<file path="config.mk">
export PLATFORM = asap7
export DESIGN_NAME = stream_product_packer
export DESIGN_NICKNAME = d
export VERILOG_FILES = /design/src/rtl/stream_product_packer.sv
export SDC_FILE = /design/constraint.sdc
export NUM_CORES = 1
export LEC_CHECK = 0
export BUFFER_PORTS_ARGS = -buffer_cell BUFx4_ASAP7_75t_R
export CAP_MARGIN = 20
export CORE_MARGIN = 1
export CORE_UTILIZATION = 45
export CORNER = BC
export DETAILED_ROUTE_END_ITERATION = 10
export PLACE_DENSITY = 0.67
export SKIP_CTS_REPAIR_TIMING = 1
export SLEW_MARGIN = 15
export SYNTH_ARGS = -nofsm -noshare
export SYNTH_HDL_FRONTEND = slang
export SYNTH_SLANG_ARGS = --single-unit
export TNS_END_PERCENT = 30
</file>
<file path="constraint.sdc">
# times in ps, capacitances in fF
create_clock -name clk -period 815 [get_ports clk]
set_input_delay 81.5 -clock clk [delete_from_list [all_inputs] [get_ports clk]]
set_output_delay 81.5 -clock clk [all_outputs]
set_load 0.5 [all_outputs]
</file>
<file path="src/rtl/stream_product_packer.sv">
// Applies mul/add/sub/MAC to operand pairs and packs DEPTH results per frame; frame is valid 1 cycle after its last accept.
// A stalled output frame stops intake only at the last slot; a pending flush stops intake until it is emitted.
module stream_product_packer #(
  parameter  int WIDTH = 8,
  parameter  int DEPTH = 4,
  localparam int RW    = 2 * WIDTH,
  localparam int CW    = $clog2(DEPTH + 1)
) (
  input  logic                  clk,
  input  logic                  rst,
  input  logic                  in_valid,
  output logic                  in_ready,
  input  logic [WIDTH-1:0]      data_in1,
  input  logic [WIDTH-1:0]      data_in2,
  input  logic [1:0]            op_mode,
  input  logic                  signed_mode,
  input  logic                  flush,
  output logic                  out_valid,
  input  logic                  out_ready,
  output logic [RW*DEPTH-1:0]   out_data,
  output logic [CW-1:0]         out_count
);

  localparam int IW = $clog2(DEPTH);

  typedef enum logic [1:0] {
    OP_MUL = 2'b00,
    OP_ADD = 2'b01,
    OP_SUB = 2'b10,
    OP_MAC = 2'b11
  } op_e;

  op_e                         op_q, op_d, eff_op;
  logic                        sgn_q, sgn_d, eff_sgn;
  logic [IW-1:0]               idx_q, idx_d;
  logic [RW-1:0]               acc_q, acc_d;
  logic [DEPTH-1:0][RW-1:0]    buf_q, buf_d, frame;
  logic                        pend_q, pend_d;
  logic                        out_valid_q, out_valid_d;
  logic [RW*DEPTH-1:0]         out_data_q, out_data_d;
  logic [CW-1:0]               out_count_q, out_count_d;

  logic                        accept, last, full_load, flush_now, part_load, out_free;
  logic [RW-1:0]               a_ext, b_ext, prod, acc_base, res;

  always_comb begin
    in_ready = !rst && !pend_q &&
               (!(out_valid_q && !out_ready) || (idx_q != IW'(DEPTH - 1)));
    accept   = in_valid && in_ready;
    last     = (idx_q == IW'(DEPTH - 1));
    out_free = !out_valid_q || out_ready;

    // Mode comes straight from the inputs on the first beat so that beat uses it too.
    eff_op  = (idx_q == '0) ? op_e'(op_mode) : op_q;
    eff_sgn = (idx_q == '0) ? signed_mode    : sgn_q;

    a_ext = eff_sgn ? {{WIDTH{data_in1[WIDTH-1]}}, data_in1} : {{WIDTH{1'b0}}, data_in1};
    b_ext = eff_sgn ? {{WIDTH{data_in2[WIDTH-1]}}, data_in2} : {{WIDTH{1'b0}}, data_in2};
    prod  = a_ext * b_ext;
    acc_base = (idx_q == '0) ? '0 : acc_q;

    case (eff_op)
      OP_MUL:  res = prod;
      OP_ADD:  res = a_ext + b_ext;
      OP_SUB:  res = a_ext - b_ext;
      OP_MAC:  res = acc_base + prod;
      default: res = prod;
    endcase

    // Slots past the fill point read as zero, so stale buffer contents never leak.
    for (int i = 0; i < DEPTH; i++) begin
      if (accept && (idx_q == IW'(i)))
        frame[i] = res;
      else if (IW'(i) < idx_q)
        frame[i] = buf_q[i];
      else
        frame[i] = '0;
    end

    full_load = accept && last;
    flush_now = flush && ((idx_q != '0) || accept) && !full_load;
    part_load = (pend_q || flush_now) && out_free && !full_load;

    idx_d  = idx_q;
    acc_d  = acc_q;
    buf_d  = buf_q;
    op_d   = op_q;
    sgn_d  = sgn_q;
    pend_d = (pend_q || flush_now) && !part_load;

    if (accept) begin
      buf_d[idx_q] = res;
      idx_d        = last ? '0 : idx_q + 1'b1;
      if (eff_op == OP_MAC)
        acc_d = res;
      if (idx_q == '0) begin
        op_d  = eff_op;
        sgn_d = eff_sgn;
      end
    end
    if (part_load)
      idx_d = '0;

    out_valid_d = out_valid_q;
    out_data_d  = out_data_q;
    out_count_d = out_count_q;
    if (full_load || part_load) begin
      out_valid_d = 1'b1;
      out_data_d  = frame;
      out_count_d = CW'(idx_q) + CW'(accept);
    end else if (out_valid_q && out_ready) begin
      out_valid_d = 1'b0;
    end
  end

  always_ff @(posedge clk) begin
    if (rst) begin
      op_q        <= OP_MUL;
      sgn_q       <= 1'b0;
      idx_q       <= '0;
      acc_q       <= '0;
      buf_q       <= '0;
      pend_q      <= 1'b0;
      out_valid_q <= 1'b0;
      out_data_q  <= '0;
      out_count_q <= '0;
    end else begin
      op_q        <= op_d;
      sgn_q       <= sgn_d;
      idx_q       <= idx_d;
      acc_q       <= acc_d;
      buf_q       <= buf_d;
      pend_q      <= pend_d;
      out_valid_q <= out_valid_d;
      out_data_q  <= out_data_d;
      out_count_q <= out_count_d;
    end
  end

  assign out_valid = out_valid_q;
  assign out_data  = out_data_q;
  assign out_count = out_count_q;

endmodule

</file>
; Word level (Yosys, flattened, before mapping)
; Cells that the tools add are included.
[totals]
register_bits = 154
input_bits = 24
output_inout_bits = 69
[classes]
addsub = 5
mul = 1
n_lt_le_gt_ge = 5
eq_ne = 7
mux = 19
n_reduce_logical = 34
[ops]
columns = operator, n
row1 = 2-to-1 mux 16 bit, 11
row2 = bitwise mux 64 bit, 1
row3 = one-hot mux 16 bit (4 select lines), 1
row4 = adder 16 bit, 2
row5 = demux 16 bit (select 2 bit), 1
row6 = multiplier 16 x 16 -> 16 bit, 1
row7 = subtractor 16 bit, 1
row8 = logical AND 1 bit, 15
row9 = "== test 2 bit, second input constant", 4
row10 = logical NOT 1 bit, 7
row11 = logical OR 1 bit, 5
row12 = "== test 2 x 1 -> 1 bit, second input constant", 2
row13 = logical NOT 2 bit, 2
row14 = "< comparator 1 x 2 -> 1 bit, first input constant", 2
row15 = 2-to-1 mux 2 bit, 2
row16 = AND reduction 2 bit, 2
row17 = nonzero test 2 bit, 2
row18 = adder 2 x 1 -> 3 bit, 1
row19 = "< comparator 2 x 3 -> 1 bit, second input constant", 1
row20 = 2-to-1 mux 1 bit, 3
row21 = "adder 2 x 1 -> 2 bit, second input constant", 1
row22 = ">= comparator 2 x 1 -> 1 bit, second input constant", 1
row23 = "< comparator 2 bit, first input constant", 1
row24 = "!= test 2 bit, second input constant", 1
row25 = OR reduction 2 bit, 1

; Logic depth before layout (Yosys ltp)
; Gate-level depths: netlist of the first run.
[depth]
ltp_word = 14
ltp_mapped = 32
mapped_depth_nobuf = 29

; Worst setup path after synthesis of the first run
; OpenSTA, ideal clock, no wires.
[synth_path]
path_type = input -> register
start = input data_in1[2]
end = register out_data_q[30] (netlist: out_data[30])
setup_time_ps = 10.1
t_arrival_ps = 852.1
setup_slack_ps = -47.2
path_stages = 30
n_path_buf = 3
path_cell_list = BUFx2 > BUFx2 > BUFx2 > AND2x2 > FAx1 > INVx1 > FAx1 > OR3x1 > INVx1 > FAx1 > XOR2x2 > FAx1 > INVx1 > FAx1 > INVx1 > MAJx2 > MAJx2 > FAx1 > NOR2x1 > NOR2x1 > NAND3x1 > AND3x1 > OA221x2 > OR2x2 > FAx1 > XOR2x2 > XNOR2x2 > AO221x1 > AO221x1 > OA211x2
[synth_between]
elab_chain_cells = 5
word_cells_on_any_way = 7
[synth_lines]
columns = item, line
row1 = start: declaration, 13  ; input logic [WIDTH-1:0] data_in1,
row2 = 2-to-1 mux 16 bit *, 57  ; a_ext = eff_sgn ? {{WIDTH{data_in1[WIDTH-1]}}, data_in1} : {{WIDTH{1'b0}}, data_in1};
row3 = multiplier 16 x 16 -> 16 bit, 59  ; prod = a_ext * b_ext;
row4 = adder 16 bit, 66  ; OP_MAC: res = acc_base + prod;
row5 = one-hot mux 16 bit (4 select lines) *, 62  ; case (eff_op)
row6 = 2-to-1 mux 16 bit *, 72  ; if (accept && (idx_q == IW'(i)))
row7 = end signal: assignment, 135  ; out_data_q <= out_data_d;
row8 = end: declaration, 40  ; logic [RW*DEPTH-1:0] out_data_q, out_data_d;
; Every way passes the cells marked *; elsewhere a longest branch is shown, timed or not.
; A chain may end at the register's enable or synchronous reset.

; Final worst setup path of the first run
[layout_path]
start = register idx_q[0]
end = register out_data_q[30] (netlist: out_data[30])
[layout_between]
elab_chain_cells = 11
word_cells_on_any_way = 35
[layout_lines]
columns = item, line
row1 = start: declaration, 35  ; logic [IW-1:0] idx_q, idx_d;
row2 = start signal: assignment, 130  ; idx_q <= idx_d;
row3 = "parallel branches: the longest is 11 deep, another holds multiplier 16 x 16 -> 16 bit", -
; Several ways; the timed one is not identified.

==> impl_results.md, run 1 <==
- Status: finished clean
- Max VDD drop: 3.23 mV
- Detailed Routing Iterations Pass 1: 4
- Post-Syn Area: 164 um2
- Critical path startpoint: idx_q[0]
- Top cells by count, synth: INVx1, DFFHQNx1, AND2x2
- CTS buffer count: 17
- Max layer used: M5
- Number of synthesized register bits: 138
- Total power: 0.00158 W
- CP required: 873 ps
- Crit path DAT: 843 ps
- DP Area: 173 um2
- Top-level I/O count: 93
- Clk buf depth: 2
- Fmax: 1270 MHz
- RSZ-0062 raised after global routing: false
- Sequential area share after synthesis: 24.6%
- Row Count: 70
- Yosys cell types: 44
- Mapped Cells: 1306
- CP cell instances: AND2x4 -> AO21x2 -> AND2x4 -> INVx2 -> FAx1 -> FAx1 -> FAx1 -> FAx1 -> INVx1 -> FAx1 -> INVx1 -> FAx1 -> OA211x2 -> AOI21x1 -> NAND2x1 -> XNOR2x2 -> OA221x2 -> OR2x2 -> FAx1 -> XOR2x2 -> XNOR2x2 -> AO221x2 -> AO221x1 -> OA211x2
- Area of the core: 359 um2
- Worst-path clk slew: 15 ps
- Crit end category: flop
- Power per cell area: 8820 nW/um2
- Clock Skew: 5.19 ps
- TritonCTS Sinks: 138
- Fraction of layout cells with a size suffix above 1: 43.2%
- Critical path type: reg2reg
- Slowest cell on the critical path: FAx1
- Fin. Hold Viols: 0
- CP max stage delay: 89 ps
- Asr flop ratio synth: 0%
- Pins Over Slew Limit: 0
- Slew of the pin with the lowest slew margin: 219 ps
- CTS root buf: BUFx4
- Synth area leader: DFFHQNx1
- Place WS: -10.6 ps
- Hold path start: out_data[49]
- Final Cell Area: 179 um2
- Leakage power: 123 nW
- Largest net degree at the start of global routing: 55
- M2 Wirelength: 1.30 mm
- Crit-path max FO: 8
- Routability Congestion: 0.554
- Mapped Nets: 1403
- Htree depth: 4
- R2R Path Start: idx_q[0]
- # setup viols final: 0
- Hpwl dp: 2.44 mm
- Vias in the first global route: 10600
- Layout Nets: 1452
- Initial DRC Count: 390
- DR WL/cell: 2.19 um
- Share of the synthesized area in the top cell type: 24.6%
- First-pass GRT wire length: 5.31 mm
- CTS tree: built
- Die height: 21.1 um
- All-Layer GR Usage: 9.22%
- Port buffer count: 92
- Remaining DRCs: 0
- Initial cell density of the core: 45.6%
- Setup slack after layout: 29.6 ps
- Post-DR vias/cell: 7.41
- Antenna Cells: 0
- Max transition margin: 31.7%
- Most used cell, CP: FAx1
- Clock latency on the worst-skew pair: 64 ps
- Min Clock Period, post-route: 785 ps
- HP Class: reg2reg
- Routed M3 length: 1.66 mm
- Die W: 21.1 um
- Die ar.: 444 um2
- Type of origin of the critical path: flop
- Ys Warns: 1
- Routed wl M4: 290 um
- Antenna viol nets, final: 0
- Final period util: 96.4%
- Max-Cap Viols: 0
- Most common cell in the netlist: INVx1
- Syn Area/Cell: 0.125 um2
- Ys flop type: DFFHQNx1
- Synth-to-Final Area Change: 9.53%
- Routed vias: 11200
- Overflow after GRT: 0
- Largest cells by area after synthesis: DFFHQNx1, FAx1, XNOR2x2
- Final WL: 3.31 mm
==> critical path: cells and delay by family (launching register included) <==
kind,cells,cell delay (ps)
AO/OA/AOI/OAI,7,180
adder cells (fa/ha/maj),7,359
buffers and inverters,3,33
XOR/XNOR,3,88
flip-flops,1,46
AND/OR/NAND/NOR,4,69
==> path summary, 6_finish.rpt <==
| path | to | slack, ps | cells past startpoint |
|---|---|---|---|
| worst max-delay path | out_data[30] | 30 | 24 |
| worst min-delay path | out_data[49] | 35 | 1 |
| worst max register to register | out_data[30] | 30 | 24 |
| worst min register to register | out_data[49] | 35 | 1 |
==> metrics by stage <==
stage	TNS, ps	util (%)	cells	hold WS [ps]
after floorplan	-27.8	-	1306	34.6
after global placement	-7.57	48.0	1476	35.8
after detailed placement	-26.4	48.0	1476	35.4
after CTS	0	49.9	1508	35.9
after global routing	0	49.9	1508	37.0
final	0	49.9	1508	35.5
==> flip-flops by register name, summed over array words and instances, names as in the netlist <==
signal	count
buf_q	48
idx_q	2
out_valid	1
sgn_q	1
pend_q	1
op_q	2
out_data	64
out_count	3
acc_q	16
==> cell usage in the layout, fill, tap and decap left out, drive strengths merged, types with 9 or more instances in the layout <==
master	instances
AOI21	21
MAJ	30
AND3	50
OA211	77
INV	213
OA21	52
XNOR2	83
DFFHQN	138
XOR2	31
AOI211	36
NAND2	78
AO221	10
FA	73
OAI22	9
NOR2	62
BUF	137
AO32	15
AND2	99
AO21	33
OR3	16
OR2	40
==> cell type report <==
class / instances / area, um2
inverters: 206 / 9.04
clock buffers: 19 / 3.92
multi-input cells: 874 / 108
clock inverters: 13 / 2.71
fillers: 1844 / 180
well taps: 140 / 4.08
flip-flops and latches: 138 / 40.2
repair buffers: 118 / 11.7
==> where the power goes <==
part / switching, W / internal, W / leakage [nW]
Combinational: 0.000529 / 0.000479 / 95.6
Sequential: 0.0000108 / 0.000284 / 22.6
Clock: 0.000128 / 0.000150 / 4.98
==> logic make-up after synthesis <==
group | Yosys count | synth area share (%)
and+or+nand+nor | 365 | 19.9
buffers and inverters | 294 | 9.71
AOI/OAI and AO/OA | 292 | 23.1
DFF | 138 | 24.6
xor gates and xnor gates | 114 | 11.2
adders and majority gates | 103 | 11.5
==> metal layers <==
metal,GRT usage [%],up-vias
M1,-,4238
M2,21.7,6252
M3,19.2,610
M4,2.31,79
M5,1.42,0
M6,0,0
M7,0,-
Note: power is estimated with default switching activity, not from simulation.
==> run 2, diff against run 1 <==
--- a/config.mk
+++ b/config.mk
@@ -11,6 +11,7 @@
 export CORE_UTILIZATION = 45
 export CORNER = BC
 export DETAILED_ROUTE_END_ITERATION = 10
+export GPL_TIMING_DRIVEN = 0
 export PLACE_DENSITY = 0.67
 export SKIP_CTS_REPAIR_TIMING = 1
 export SLEW_MARGIN = 15
==> impl_results.md, run 2 (synthesis gave the netlist of run 1 again) <==
- Routability Congestion: 0.585 (+5.7%)
- Detailed Routing Iterations Pass 1: 4 (unchanged)
- Initial DRC Count: 233 (-40%)
- DR WL/cell: 2.29 um (+4.1%)
- Clk pwr share: 17.4% (-0.2 points)
- Crit-path max FO: 10 (+2)
- Total power: 0.00164 W (+3.8%)
- Min Clock Period, post-route: 788 ps (+2.46 ps)
- Post-DR vias/cell: 7.39 (-0.35%)
- Initial cell density of the core: 45.6% (unchanged)
- Area of the core: 359 um2 (unchanged)
- Crit end category: flop
- All-Layer GR Usage: 10.1% (+0.89 points)
- Max VDD drop: 4.01 mV (+24%)
- Die ar.: 444 um2 (unchanged)
- Worst-path clk slew: 14 ps (-2 ps)
- Slowest cell on the critical path: FAx1
- Routed wl M4: 355 um (+22%)
- Clock latency on the worst-skew pair: 63 ps (about the same)
- Sw frac: 41.8% (-0.53 points)
- Vias in the first global route: 10800 (+2.0%)
- HP Class: reg2reg
- Final period util: 96.7% (+0.30 points)
- Slew of the pin with the lowest slew margin: 103 ps (-116 ps)
- Most used cell, CP: FAx1
- Largest net degree at the start of global routing: 17 (-69%)
- First-pass GRT wire length: 5.69 mm (+7.2%)
- Pins Over Slew Limit: 0 (unchanged)
- Net Sw Power: 0.000685 W (+2.5%)
- Die height: 21.1 um (unchanged)
- Fin. Hold Viols: 0 (unchanged)
- TritonCTS Sinks: 138 (unchanged)
- Layout Nets: 1529 (+5.3%)
- Clk buf depth: 2 (unchanged)
- Port buffer count: 87 (-5.4%)
- Top-level I/O count: 93 (unchanged)
- Status: finished clean
- Antenna viol nets, final: 0 (unchanged)
- Fmax: 1270 MHz (-0.31%)
- Type of origin of the critical path: input port
- CTS tree: built
- Max transition margin: 68.0% (+36 points)
- Crit path DAT: 844 ps (about the same)
- CTS root buf: BUFx4
- Max FFs per register: 64 (unchanged)
- CTS buffer count: 17 (unchanged)
- Internal power: 0.000956 W (+4.7%)
- # setup viols final: 0 (unchanged)
- Htree depth: 4 (unchanged)
- Worst Hold Margin: 35.7 ps (+0.198 ps)
- Comb power frac: 64.7% (+0.9 points)
- M2 Wirelength: 1.40 mm (+8.0%)
- Final WL: 3.62 mm (+9.4%)
- Max-Cap Viols: 0 (unchanged)
- Most frequent cells in the layout: INVx1, DFFHQNx1, AND2x2
- Leakage power: 129 nW (+5.0%)
- Row Count: 70 (unchanged)
- Critical path type: in2reg
- Clock Skew: 5.34 ps (+0.142 ps)
- Routed M3 length: 1.80 mm (+8.5%)
- Power per cell area: 8830 nW/um2 (+0.16%)
- Antenna Cells: 0 (unchanged)
- Fraction of layout cells with a size suffix above 1: 46.2% (+3.0 points)
- Remaining DRCs: 0 (unchanged)
- Fillers: 1871 (+1.5%)
- Hpwl dp: 2.86 mm (+17%)
- Routed vias: 11700 (+4.7%)
- Reg power frac: 17.9% (-0.7 points)
- Synth-to-Final Area Change: 13.5%
- Die W: 21.1 um (unchanged)
- CP required: 871 ps (-2 ps)
- Overflow after GRT: 0 (unchanged)
- CP max stage delay: 48 ps (-40 ps)
- Commonest non-fill, non-tap cell in the layout: INVx1
==> run 2: critical path: cells and delay by family <==
| kind | cells | cell delay, ps |
|---|---|---|
| buffers and inverters | 7 | 134 |
| xor gates and xnor gates | 4 | 119 |
| AOI/OAI and AO/OA | 4 | 102 |
| and+or+nand+nor | 7 | 120 |
| adders and majority gates | 9 | 276 |
==> run 2: final timing paths <==
kind / slack, ps / from / endpoint / cells after the start
hold reg to reg: 36 / out_data[48] / out_data[48] / 1
setup / recovery: 27 / data_in1[4] / out_data[14] / 31
hold / removal: 36 / out_data[48] / out_data[48] / 1
setup reg to reg: 40 / idx_q[1] / out_data[14] / 30
==> run 2: power groups by stage <==
| stage | combinational, W | sequential, W | clock (W) |
|---|---|---|---|
| final | 0.00106 | 0.000295 | 0.000285 |
| after global placement | 0.00100 | 0.000303 | 0 |
| after global routing | 0.00111 | 0.000295 | 0.000295 |
| after detailed placement | 0.00101 | 0.000303 | 0 |
| after CTS | 0.00101 | 0.000295 | 0.000286 |
| after floorplan | 0.000888 | 0.000302 | 0 |
==> run 2: cell type report <==
type                            instances  area (um2)  share of cell area (%)
Buffer                                 88        7.51                    4.04
Clock buffer                           20        4.16                    2.24
Clock inverter                         12        2.46                    1.33
Inverter                              206        9.04                    4.87
Multi-Input combinational cell        874         108                    57.9
Sequential cell                       138        40.2                    21.7
Tap cell                              140        4.08                    2.20
Timing Repair Buffer                  107        10.7                    5.75
==> run 2: per-layer routing <==
metal | track usage, % | part of all wire (%)
M2 | 24.1 | 39
M3 | 20.8 | 50
M4 | 2.88 | 9.8
M5 | 1.30 | 1.9
M6 | 0 | 0
M7 | 0 | 0
==> run 2: through the flow <==
| step | utilization [%] | setup TNS [ps] | std cells | instance area (um2) | setup slack [ps] |
|---|---|---|---|---|---|
| after floorplan | - | -27.8 | 1306 | 164 | -10.8 |
| after global placement | 49.4 | -1648 | 1533 | 177 | -97.6 |
| after detailed placement | 49.4 | -1664 | 1533 | 177 | -98.1 |
| after CTS | 51.2 | -1008 | 1565 | 184 | -77.3 |
| after global routing | 51.7 | -0.567 | 1585 | 186 | -0.403 |
| final | 51.7 | 0 | 1585 | 186 | 27.1 |
==> run 3, diff against run 2 <==
--- a/config.mk
+++ b/config.mk
@@ -5,6 +5,7 @@
 export SDC_FILE = /design/constraint.sdc
 export NUM_CORES = 1
 export LEC_CHECK = 0
+export ABC_AREA = 1
 export BUFFER_PORTS_ARGS = -buffer_cell BUFx4_ASAP7_75t_R
 export CAP_MARGIN = 20
 export CORE_MARGIN = 1
@@ -13,6 +14,7 @@
 export DETAILED_ROUTE_END_ITERATION = 10
 export GPL_TIMING_DRIVEN = 0
 export PLACE_DENSITY = 0.67
+export REMOVE_ABC_BUFFERS = 1
 export SKIP_CTS_REPAIR_TIMING = 1
 export SLEW_MARGIN = 15
 export SYNTH_ARGS = -nofsm -noshare
==> impl_results.md, run 3 <==
- Port buffer count: 92 (+5.7%)
- Slew of the pin with the lowest slew margin: 221 ps (+118 ps)
- Crit path DAT: 827 ps (-17 ps)
- Type of origin of the critical path: flop
- Critical path type: reg2reg
- Crit-path max FO: 18 (+8)
- RSZ-0062 raised after global routing: false
- Antenna viol nets, final: 0 (unchanged)
- Clock Skew: 3.63 ps (-1.71 ps)
- Critical path startpoint: idx_q[1]
- CP required: 873 ps (+2 ps)
- Vias in the first global route: 10900 (+0.75%)
- Max VDD drop: 3.77 mV (-6.0%)
- # setup viols final: 0 (unchanged)
- Dpl cells: 1601 (+4.4%)
- All-Layer GR Usage: 8.73% (-1.4 points)
- Sequential area share after synthesis: 23.8% (-0.75 points)
- Crit end category: flop
- Row Count: 71 (+1.4%)
- Antenna Cells: 0 (unchanged)
- Overflow after GRT: 0 (unchanged)
- Worst path top cell family by delay: adder cells
- Die W: 21.4 um (+1.4%)
- CTS root buf: BUFx4
- Share of the synthesized area in the top cell type: 23.8% (-0.75 points)
- Clock latency on the worst-skew pair: 62 ps (about the same)
- Slowest cell on the critical path: DFFHQNx3
- Number of synthesized register bits: 138 (unchanged)
- Htree depth: 4 (unchanged)
- CTS tree: built
- Total power: 0.00177 W (+8.1%)
- Final period util: 94.3% (-2.4 points)
- R2R Path Start: idx_q[1]
- Status: finished clean
- Min Clock Period, post-route: 768 ps (-19.6 ps)
- Detailed Routing Iterations Pass 1: 4 (unchanged)
- Max-Cap Viols: 0 (unchanged)
- Fin Setup TNS: 0 ps (unchanged)
- Final WL: 3.25 mm (-10%)
- Die ar.: 456 um2 (+2.8%)
- Pins Over Slew Limit: 0 (unchanged)
- DP Area: 177 um2 (-0.14%)
- Most common cell in the netlist: INVx1
- Routed vias: 11500 (-2.0%)
- Fin. Hold Viols: 0 (unchanged)
- DR WL/cell: 1.98 um (-13%)
- Area of the core: 371 um2 (+3.2%)
- Worst-path clk slew: 12 ps (-2 ps)
- Die height: 21.4 um (+1.4%)
- Most used cell, CP: FAx1
- Final Cell Area: 183 um2 (-1.5%)
- CTS buffer count: 17 (unchanged)
- TritonCTS Sinks: 138 (unchanged)
- Leakage power: 121 nW (-6.5%)
- Clk buf depth: 2 (unchanged)
- Non-Filler Instances: 1639 (+3.4%)
- Largest cells by area after synthesis: DFFHQNx1, FAx1, AOI21x1
- Syn Area/Cell: 0.117 um2 (-6.3%)
- Hpwl dp: 2.49 mm (-13%)
- Commonest non-fill, non-tap cell in the layout: INVx1
- Max transition margin: 31.1% (-37 points)
- Largest net degree at the start of global routing: 95 (+78)
- HP Class: reg2reg
- Layout Nets: 1581 (+3.4%)
- First-pass GRT wire length: 5.25 mm (-7.7%)
- Initial DRC Count: 239 (+2.6%)
- Post-Syn Area: 169 um2 (+3.1%)
- CP max stage delay: 74 ps (+25 ps)
- Final Util: 49.4% (-2.3 points)
- Mapped Cells: 1437 (+10%)
- Fmax: 1300 MHz (+2.5%)
- Asr flop ratio synth: 0% (unchanged)
- Yosys cell types: 34 (-23%)
- Post-DR vias/cell: 7.00 (-5.2%)
- Top-level I/O count: 93 (unchanged)
- Power per cell area: 9690 nW/um2 (+9.7%)
- Initial cell density of the core: 45.5% (about the same)
- CP bufs+invs: 6 (-1)
- Most frequent cells in the layout: INVx1, DFFHQNx1, NOR2x1
- Synth area leader: DFFHQNx1
- Routability Congestion: 0.551 (-5.9%)
- Hold path start: op_q[1]
- Ys flop type: DFFHQNx1
- Top cells by count, synth: INVx1, DFFHQNx1, NOR2x1
- Max FFs per register: 64 (unchanged)
- Ys Warns: 1 (unchanged)
- Fraction of layout cells with a size suffix above 1: 29.3% (-17 points)
- Remaining DRCs: 0 (unchanged)
- Synth-to-Final Area Change: 8.41%
[run 3: cell count changes after synthesis, sizes merged, moves of 50 or more]
cell / change
AOI21: +94
XNOR2: -71
INV: +69
AO21: +66
NOR2: +63
OA211: -63
XOR2: +50
[run 3: report_power, final]
part           switching, W  leakage [nW]  internal, W  total [W]
registers         0.0000107          22.7     0.000284   0.000295
logic              0.000729          93.6     0.000483    0.00121
clock network      0.000103          4.70     0.000163   0.000266
[run 3: path summary, 6_finish.rpt]
kind             endpoint  slack [ps]  cells past startpoint
max reg2reg  out_data[61]          47                     27
max          out_data[61]          47                     27
min               op_q[1]          38                      1
min reg2reg       op_q[1]          38                      1
[run 3: area by class of cell]
| class | instances | area, um2 |
|---|---|---|
| fill | 1973 | 188 |
| multi-input combinational | 954 | 111 |
| sequential | 138 | 40.3 |
| inverter | 275 | 12.2 |
| timing repair buffer | 98 | 10.0 |
| clock buffer | 28 | 4.91 |
| tap | 142 | 4.14 |
| clock inverter | 4 | 0.292 |
[run 3: per-stage QoR]
stage / setup slack (ps) / hold WS, ps
finish: 46.7 / 37.7
global route: 10.6 / 38.7
CTS: -87.1 / 37.9
detailed placement: -92.9 / 37.7
global placement: -87.7 / 37.3
floorplan: 13.0 / 36.2
[run 3: cell families after synthesis]
logic type	count (synthesis)	share of synthesized area, %
simple gates	391	21.5
buf+inv	345	10.3
xor+xnor	93	8.84
compound gates	392	26.3
flops	138	23.8
fa+ha+maj	78	9.22
[run 3: layer usage]
metal	wire length (um)	up-vias	global-route usage (%)
M1	-	4492	-
M2	1300	6424	20.9
M3	1630	518	18.2
M4	264	46	1.72
M5	45	0	1.41
M6	0	0	0
M7	0	-	0
